**src/rtl/mfb_mvb_checker_pkg.sv**
```systemverilog
// ----------------------------------------------------------------------------
// mfb_mvb_checker_pkg
// Shared types and width helpers for the MFB/MVB stream checker.
//   err_code_t      : error code reported on err_code
//   sof_pos_width   : bits of one region's SOF block index
//   eof_pos_width   : bits of one region's EOF item index
//   pair_diff_width : bits of the signed MVB-minus-SOF difference
//   region_width    : bits of a region number (at least 1)
// ----------------------------------------------------------------------------
package mfb_mvb_checker_pkg;

   typedef enum logic [1:0] {
      ERR_NONE          = 2'd0,
      ERR_SOF_IN_FRAME  = 2'd1,
      ERR_EOF_NO_FRAME  = 2'd2,
      ERR_PAIR_OVERFLOW = 2'd3
   } err_code_t;

   function automatic int sof_pos_width(input int region_size);
      return (region_size > 1) ? $clog2(region_size) : 1;
   endfunction

   function automatic int eof_pos_width(input int region_size, input int block_size);
      return (region_size * block_size > 1) ? $clog2(region_size * block_size) : 1;
   endfunction

   // One extra bit so +max_outstanding fits, one more for the sign.
   function automatic int pair_diff_width(input int max_outstanding);
      return $clog2(max_outstanding) + 2;
   endfunction

   function automatic int region_width(input int regions);
      return (regions > 1) ? $clog2(regions) : 1;
   endfunction

endpackage

```
**src/rtl/mfb_region_frame_step.sv**
```systemverilog
// ----------------------------------------------------------------------------
// mfb_region_frame_step
// Combinational frame-state step for one MFB region. Chained across the
// regions of a word, carrying the frame-open flag from region to region.
// Ports:
//   f_in    in  frame open on entry to this region
//   sof     in  start of frame in this region (already gated by acceptance)
//   eof     in  end of frame in this region (already gated by acceptance)
//   sof_pos in  SOF block index inside the region
//   eof_pos in  EOF item index inside the region
//   f_out   out frame open on exit from this region
//   err     out framing violation in this region
//   code    out violation code (ERR_NONE when err=0)
// ----------------------------------------------------------------------------
module mfb_region_frame_step
   import mfb_mvb_checker_pkg::*;
#(
   parameter int REGION_SIZE = 8,
   parameter int BLOCK_SIZE  = 8
)(
   input  logic                                              f_in,
   input  logic                                              sof,
   input  logic                                              eof,
   input  logic [sof_pos_width(REGION_SIZE)-1:0]             sof_pos,
   input  logic [eof_pos_width(REGION_SIZE, BLOCK_SIZE)-1:0] eof_pos,
   output logic                                              f_out,
   output logic                                              err,
   output err_code_t                                         code
);

   localparam int EOF_W  = eof_pos_width(REGION_SIZE, BLOCK_SIZE);
   localparam int BLK_SH = $clog2(BLOCK_SIZE);

   // SOF position converted from blocks to items so it compares with eof_pos.
   logic [EOF_W-1:0] sof_item;
   assign sof_item = EOF_W'(sof_pos) << BLK_SH;

   always_comb begin
      f_out = f_in;
      err   = 1'b0;
      code  = ERR_NONE;
      case ({sof, eof})
         2'b10: begin
            if (f_in) begin
               err  = 1'b1;
               code = ERR_SOF_IN_FRAME;
            end
            f_out = 1'b1;
         end
         2'b01: begin
            if (!f_in) begin
               err  = 1'b1;
               code = ERR_EOF_NO_FRAME;
            end
            f_out = 1'b0;
         end
         2'b11: begin
            if (!f_in) begin
               // Idle on entry: only a whole frame inside the region is legal.
               if (eof_pos >= sof_item) begin
                  f_out = 1'b0;
               end else begin
                  err   = 1'b1;
                  code  = ERR_EOF_NO_FRAME;
                  f_out = 1'b1;
               end
            end else begin
               // Open on entry: the EOF must close it before the new SOF.
               if (eof_pos < sof_item) begin
                  f_out = 1'b1;
               end else begin
                  err   = 1'b1;
                  code  = ERR_SOF_IN_FRAME;
                  f_out = 1'b0;
               end
            end
         end
         default: begin
            f_out = f_in;
         end
      endcase
   end

endmodule

```
**config.mk**
```make
export PLATFORM = ihp-sg13g2
export DESIGN_NAME = mfb_region_frame_step
export DESIGN_NICKNAME = d
export VERILOG_FILES = /design/src/rtl/mfb_mvb_checker_pkg.sv /design/src/rtl/mfb_region_frame_step.sv
export SDC_FILE = /design/constraint.sdc
export NUM_CORES = 1
export LEC_CHECK = 0
export BUFFER_PORTS_ARGS = -buffer_cell sg13g2_buf_2
export CORE_AREA = 18 18 81 84
export DETAILED_ROUTE_END_ITERATION = 10
export DIE_AREA = 0 0 99 102
export GPL_TIMING_DRIVEN = 0
export PLACE_DENSITY_LB_ADDON = 0.25
export REMOVE_ABC_BUFFERS = 1
export SLEW_MARGIN = 10
export SYNTH_ARGS = -nofsm -noshare
export SYNTH_HDL_FRONTEND = slang
export SYNTH_SLANG_ARGS = --single-unit
```
**constraint.sdc**
```tcl
create_clock -name vclk -period 0.8
set_input_delay 0.16 -clock vclk [all_inputs]
set_output_delay 0.16 -clock vclk [all_outputs]
set_load 0.01 [all_outputs]
```
==> reports/metrics.yaml, run 1 <==
outcome:
  outcome: "complete, but fails checks"
  violations: "negative setup slack"
synthesis:
  syn_inst: 17
  synth.cell_area_um2: 147
  syn_area_per_cell_um2: 8.65
  ys_seq_area_share_pct: 0
  yosys_warnings: 0
  ys_types: 10
floorplanning:
  start_util_pct: 3.67
  die_area_mm2: 0.0101
  tap-cell-count: 0
  core_mm2: 0.00401
  die_h_um: 102
  pin_count: 16
  fp.dieW_um: 99
  num_rows: 17
sta:
  grt_setup_unrepaired: "true"
  setup_viol: 4
  hold_viol: 0
  fmax_mhz: 1010
  drv_fanout: 0
  setup_slack_ns: -0.187
  fin_crit_sh_pct: 123
  hold_ws_ns: 0.508
  slew_headroom_pct: 94.0
  drv_slew: 0
  worst_pin_slew_ns: 0.151
  period_needed_ns: 0.987
global_route:
  grt_use_total_pct: 0.782
  grt_max_degree: 5
  grt_overflow_total: 0
  antenna_found_initial: 0
  grt_pass1_wl_um: 900
  grt_pass1_vias: 159
routing:
  vias_per_cell: 4.71
  wire_per_inst_um: 20.5
  ant_nets: 0
  detail_route.iter0.violations: 3
  metal2Wirelength_um: 208
  route.metal3.wl_um: 428
  metal4_length_um: 0
  vias: 146
  drt-pass1-iter-count: 2
  wl_um: 636
  drcViolationCount: 0
place:
  placedCellCount: 30
  dpl.hpwl_um: 568
  port_buffers: 13
  place.gp.congestion: 0.490
  postPlaceCellArea_um2: 265
setup_path:
  arrival_ns: 0.83
  crit_required_ns: 0.64
  crit_fanout: 3
  startpoint_type: "input pin"
  path_class: "in -> out"
  endpoint_kind: "output pin"
power_and_ir_drop:
  switching_power_uw: 27.5
  power-top-group: "combinational logic"
  p_seq_uw: 0
  powerComb_uw: 65.1
  leakagePower_uw: 0.231
  power_frac_seq_pct: 0
  p_sw_share_pct: 42.2
  p_per_area_mw_per_mm2: 212
  cell_internal_pwr_uw: 37.5
  ir_worst_vdd_mv: 0.384
  combPwrFrac_pct: 99.7
finish:
  n_antenna_cell: 0
  multi_input_area_um2: 127
  n_clock_buffer: 0
  seq_area_um2: 0
  filler_cell_count: 320
  nNetsFinal: 45
  drive_above_1_share_pct: 51.6
  finalInstanceArea_um2: 308
  fin_util_pct: 7.69
  final_cells: 31
  area_delta_synth_final_pct: 110
  numSequentialCells: 0
cts:
  ctsHoldBuffers: 0
run:
  maxCapViolCount: 0
min_path:
  holdCritPathClass: "in -> out"
Yosys cell counts:
cell type	instances	area, um2
inv_1	5	27.2
nand2_1	2	14.5
nor2b_1	2	18.1
o21ai_1	2	18.1
a21o_1	1	12.7
a21oi_2	1	14.5
a221oi_1	1	14.5
a22oi_1	1	10.8
nand2b_1	1	9.07
nor2_1	1	7.26
power groups by stage:
stage               logic (uW)  registers, uW  clock network (uW)
floorplan                 22.8              0                   0
global placement          54.4              0                   0
detailed placement        54.9              0                   0
CTS                       58.5              0                   0
global route              72.5              0                   0
path summary, 6_finish.rpt:
path | from | to | slack (ns) | cells after the start
min | f_in | code[1] | 0.51 | 3
max | sof_pos[0] | err | -0.19 | 7
metrics by stage:
step,setup TNS (ns),setup slack (ns),total power (uW)
2_1_floorplan,-0.00721,-0.00721,22.8
3_3_place_gp,-0.629,-0.192,54.4
3_5_place_dp,-0.654,-0.197,54.9
4_1_cts,-0.672,-0.202,58.5
5_1_grt,-0.990,-0.284,72.5
6_report,-0.651,-0.187,65.3
metal layers:
metal | share of wire [%] | global-route usage [%]
Metal5 | 0 | 0
Metal4 | 0 | 0
Metal2 | 33 | 0.987
Metal3 | 67 | 2.01
cell usage in the layout, fill, tap and decap left out, drive strengths merged:
master  synthesis  routed
a221oi          1       1
a21oi           1       1
nor2b           2       2
nor2            1       1
nand2b          1       1
buf             0      14
a22oi           1       1
inv             5       5
a21o            1       1
nand2           2       2
o21ai           2       2
worst max-delay path: stages:
cell,delay (ns)
buf_8,0.05
nor2b_2,0.07
a221oi_1,0.16
a21oi_2,0.07
o21ai_1,0.13
o21ai_1,0.08
buf_2,0.09
cell families after synthesis:
group	share of synthesized area, %
AND/OR/NAND/NOR	33.3
AO/OA/AOI/OAI	48.1
buffers and inverters	18.5
layout make-up:
| class | instances | area share (%) |
|---|---|---|
| timing repair buffer | 14 | 50.0 |
| inverter | 5 | 8.82 |
| multi-input combinational | 12 | 41.2 |
timing repair:
action	CTS	global route
pin swaps	3	1
gates resized for setup	1	3
setup buffers	0	1
endpoints found under the setup margin	4	4
hold endpoints to repair	0	0
Note: power is estimated with default switching activity, not from simulation.
==> run 2: changes to the inputs <==
CORE_AREA = 35 35 98 101   (was 18 18 81 84)
DIE_AREA = 0 0 133 136   (was 0 0 99 102)
==> run 2 against run 1 <==
Compared with the run above:
- the run still ends with negative setup slack unresolved
- combinational power up 6.0%
- largest cell class unchanged
- die area up 79%
- critical endpoint unchanged
- hold slack better by 0.0071 ns
- cell count unchanged
- worst setup slack better by 0.0078 ns
- count of clock-buffer cells in the layout unchanged
- power up 6.0%
- sequential share of layout area unchanged
==> reports/metrics.yaml, run 2 (synthesis gave the netlist of run 1 again) <==
routing:
  highest_layer: "Metal3"
  vias: 146
  detail_route.iter0.violations: 4
  drcViolationCount: 0
  metal2Wirelength_um: 185
  metal4_length_um: 0
  drt-pass1-iter-count: 2
  wire_per_inst_um: 27.6
  route.metal3.wl_um: 671
  ant_nets: 0
  wl_um: 856
  vias_per_cell: 4.71
finish:
  area_delta_synth_final_pct: 122
  layout.cells.most_common_list: "buf_2, inv_1, nor2b_1, o21ai_1"
  filler_cell_count: 301
  nNetsFinal: 45
  final_common_cell: "buf_2"
  drive_above_1_share_pct: 48.4
  n_antenna_cell: 0
  seq_area_um2: 0
  final_cells: 31
  multi_input_area_um2: 123
  numSequentialCells: 0
  n_clock_buffer: 0
power_and_ir_drop:
  cell_internal_pwr_uw: 41.1
  powerComb_uw: 69.0
  power_uw: 69.2
  p_sw_share_pct: 40.2
  ir_worst_vdd_mv: 0.434
  combPwrFrac_pct: 99.7
  power_frac_seq_pct: 0
  p_seq_uw: 0
  power-top-group: "combinational logic"
  leakagePower_uw: 0.218
  p_per_area_mw_per_mm2: 212
  switching_power_uw: 27.9
global_route:
  grt_overflow_total: 0
  grt_use_total_pct: 0.603
  grt_max_degree: 5
  grt_pass1_vias: 171
  antenna_found_initial: 0
  grt_pass1_wl_mm: 1.19
outcome:
  outcome: "complete, but fails checks"
  violations: "negative setup slack"
place:
  dp_slack_ns: -0.196
  placedCellCount: 30
  place.gp.congestion: 0.515
  port_buffers: 13
setup_path:
  path_class: "in -> out"
  crit_slowest_cell: "a221oi_1"
  crit_fanout: 3
  arrival_ns: 0.82
  slowest_delay_ns: 0.16
  startpoint: "sof_pos[1]"
  endpoint_kind: "output pin"
  cpMostUsedCell: "o21ai_1"
  startpoint_type: "input pin"
  crit_required_ns: 0.64
  crit_chain: "buf_16, nand2b_1, a221oi_1, a21oi_2, o21ai_1, o21ai_1, buf_2"
floorplanning:
  num_rows: 16
  die_h_um: 136
  pin_count: 16
  fp.dieW_um: 133
  start_util_pct: 3.86
  die_area_mm2: 0.0181
  core_mm2: 0.00380
  tap-cell-count: 0
run:
  maxCapViolCount: 0
sta:
  worst_pin_slew_ns: 0.157
  fmax_mhz: 1020
  fin_crit_sh_pct: 122
  setup_viol: 4
  hold_viol: 0
  drv_slew: 0
  grt_setup_unrepaired: "true"
  drv_fanout: 0
  hold_ws_ns: 0.515
  fin_setup_tns_ns: -0.641
  slew_headroom_pct: 93.7
  period_needed_ns: 0.979
  setup_slack_ns: -0.179
min_path:
  hp-start: "f_in"
  holdCritPathClass: "in -> out"
[run 2: changes by cell type in the layout (fill, tap and decap cells not counted)]
cell	change
buf_8	-1
nor2b_1	+1
buf_16	+1
nor2b_2	-1
[run 2: worst paths after layout]
kind / endpoint / depth (start not counted)
setup / recovery: err / 7
hold / removal: code[1] / 3
[run 2: timing repair]
action | in CTS | in global routing
setup buffers | 1 | 0
pin swaps | 4 | 2
endpoints found under the setup margin | 4 | 4
hold buffers | 0 | 0
gates cloned | 0 | 0
gates resized for setup | 2 | 2
[run 2: power groups by stage]
stage               sequential, uW  clock (uW)  combinational [uW]
global route                     0           0                77.2
CTS                              0           0                64.9
detailed placement               0           0                56.2
global placement                 0           0                56.0
floorplan                        0           0                22.8
[run 2: layout make-up]
cell class	instances	share of cell area (%)
multi-input cells	12	37.8
repair buffers	14	53.9
inverters	5	8.33
[run 2: stage by stage]
stage	utilization [%]	instance area, um2
detailed placement	6.97	265
global placement	6.97	265
finish	8.59	327
global route	8.59	327
CTS	7.92	301
floorplan	-	147
[run 2: worst max-delay path: cells and delay by family]
family                 cells  cell delay (ns)
AND/OR/NAND/NOR            1             0.07
AO/OA/AOI/OAI              4             0.44
buffers and inverters      2             0.15
[run 2: routing by layer]
layer   up-vias  global-route usage [%]
Metal5        -                       0
Metal2       63                   0.583
Metal1       83                       -
Metal3        0                    1.68
Metal4        0                       0
==> run 3: changes to the inputs <==
CELL_PAD_IN_SITES_DETAIL_PLACEMENT = 0   (was not set)
CELL_PAD_IN_SITES_GLOBAL_PLACEMENT = 1   (was not set)
clock period = 1.1 ns   (was 0.8 ns; I/O delays follow)
==> run 3 against run 2 <==
Compared with the run above:
- the flow still finishes with violations (negative setup slack)
- largest power group unchanged
- sequential share of layout area unchanged
- critical path depth is the same
- combinational power shrank 29%
- utilization decreased by 0.29 points
- routed wire length rose by 5.7%
==> reports/metrics.yaml, run 3 (synthesis gave the netlist of run 1 again) <==
routing:
  metal2Wirelength_um: 336
  detail_route.iter0.violations: 2
  vias_per_cell: 4.90
  vias: 152
  ant_nets: 0
  wl_um: 905
  metal4_length_um: 4
  drt-pass1-iter-count: 2
  wire_per_inst_um: 29.2
  route.metal3.wl_um: 564
  drcViolationCount: 0
finish:
  n_antenna_cell: 0
  n_clock_buffer: 0
  final_common_cell: "buf_2"
  filler_cell_count: 317
  seq_area_um2: 0
  drive_above_1_share_pct: 51.6
  finalInstanceArea_um2: 316
  numSequentialCells: 0
  layout.cells.most_common_list: "buf_2, inv_1, o21ai_1"
  area_delta_synth_final_pct: 115
  nNetsFinal: 45
place:
  place.gp.congestion: 0.517
  dpl.hpwl_um: 836
  port_buffers: 13
  dp_slack_ns: -0.0340
  postPlaceCellArea_um2: 265
sta:
  hold_ws_ns: 0.635
  worst_pin_slew_ns: 0.156
  hold_viol: 0
  grt_setup_unrepaired: "true"
  slew_headroom_pct: 93.8
  setup_viol: 2
  drv_slew: 0
  setup_slack_ns: -0.0187
  fmax_mhz: 894
  drv_fanout: 0
  fin_crit_sh_pct: 102
  period_needed_ns: 1.12
power_and_ir_drop:
  power_uw: 49.4
  ir_worst_vdd_mv: 0.281
  power_frac_seq_pct: 0
  p_seq_uw: 0
  combPwrFrac_pct: 99.6
  power-top-group: "combinational logic"
  p_sw_share_pct: 42.7
  leakagePower_uw: 0.215
  powerComb_uw: 49.2
  cell_internal_pwr_uw: 28.1
  switching_power_uw: 21.1
  p_per_area_mw_per_mm2: 157
setup_path:
  path_class: "in -> out"
  crit_slowest_cell: "a221oi_1"
  arrival_ns: 0.90
  endpoint_kind: "output pin"
  startpoint_type: "input pin"
  slowest_delay_ns: 0.17
  crit_chain: "buf_2, nor2b_2, a221oi_1, a21oi_2, o21ai_1, o21ai_1, buf_2"
  crit_required_ns: 0.88
  crit_fanout: 3
  startpoint: "sof_pos[0]"
global_route:
  grt_pass1_wl_mm: 1.17
  grt_overflow_total: 0
  grt_pass1_vias: 165
  grt_use_total_pct: 0.609
  grt_max_degree: 5
  antenna_found_initial: 0
floorplanning:
  die_area_mm2: 0.0181
  start_util_pct: 3.86
  pin_count: 16
  core_mm2: 0.00380
  fp.dieW_um: 133
  num_rows: 16
  die_h_um: 136
  tap-cell-count: 0
min_path:
  hp-start: "f_in"
  holdCritPathClass: "in -> out"
outcome:
  violations: "negative setup slack"
  outcome: "complete, but fails checks"
run:
  maxCapViolCount: 0
cts:
  ctsHoldBuffers: 0
[run 3: stage by stage]
stage	std cells	TNS, ns	utilization (%)
finish	31	-0.0194	8.30
detailed placement	30	-0.0391	6.97
global route	31	-0.282	8.30
CTS	31	-0.0398	7.54
floorplan	17	0	-
global placement	30	-0.0491	6.97
[run 3: per-layer routing]
| metal | up-vias | track usage, % | part of all wire [%] |
|---|---|---|---|
| Metal5 | - | 0 | 0 |
| Metal4 | 0 | 0 | 0.44 |
| Metal3 | 2 | 1.37 | 62 |
| Metal2 | 67 | 1.01 | 37 |
| Metal1 | 83 | - | - |
[run 3: path summary, 6_finish.rpt]
path	to	slack (ns)	depth (start not counted)
max	err	-0.02	7
min	code[1]	0.63	3
[run 3: what timing repair did]
| action | 4_1_cts | 5_1_grt |
|---|---|---|
| gates cloned | 0 | 0 |
| endpoints found under the setup margin | 2 | 4 |
| setup buffers | 1 | 0 |
| resized for setup | 1 | 3 |
| pin swaps | 3 | 1 |
[run 3: power groups by stage]
stage,Sequential [uW],Combinational (uW),Clock (uW)
detailed placement,0,41.1,0
global placement,0,41.7,0
global route,0,53.7,0
CTS,0,45.0,0
floorplan,0,16.6,0
[run 3: worst max-delay path, delay by kind of cell]
kind / cells / cell delay [ns]
AOI/OAI and AO/OA: 4 / 0.45
buffers and inverters: 2 / 0.15
and+or+nand+nor: 1 / 0.07
[run 3: final cells by class]
class | instances | area [um2] | area share, %
repair buffers | 14 | 161 | 51.1
multi-input cells | 12 | 127 | 40.2
inverters | 5 | 27.2 | 8.62
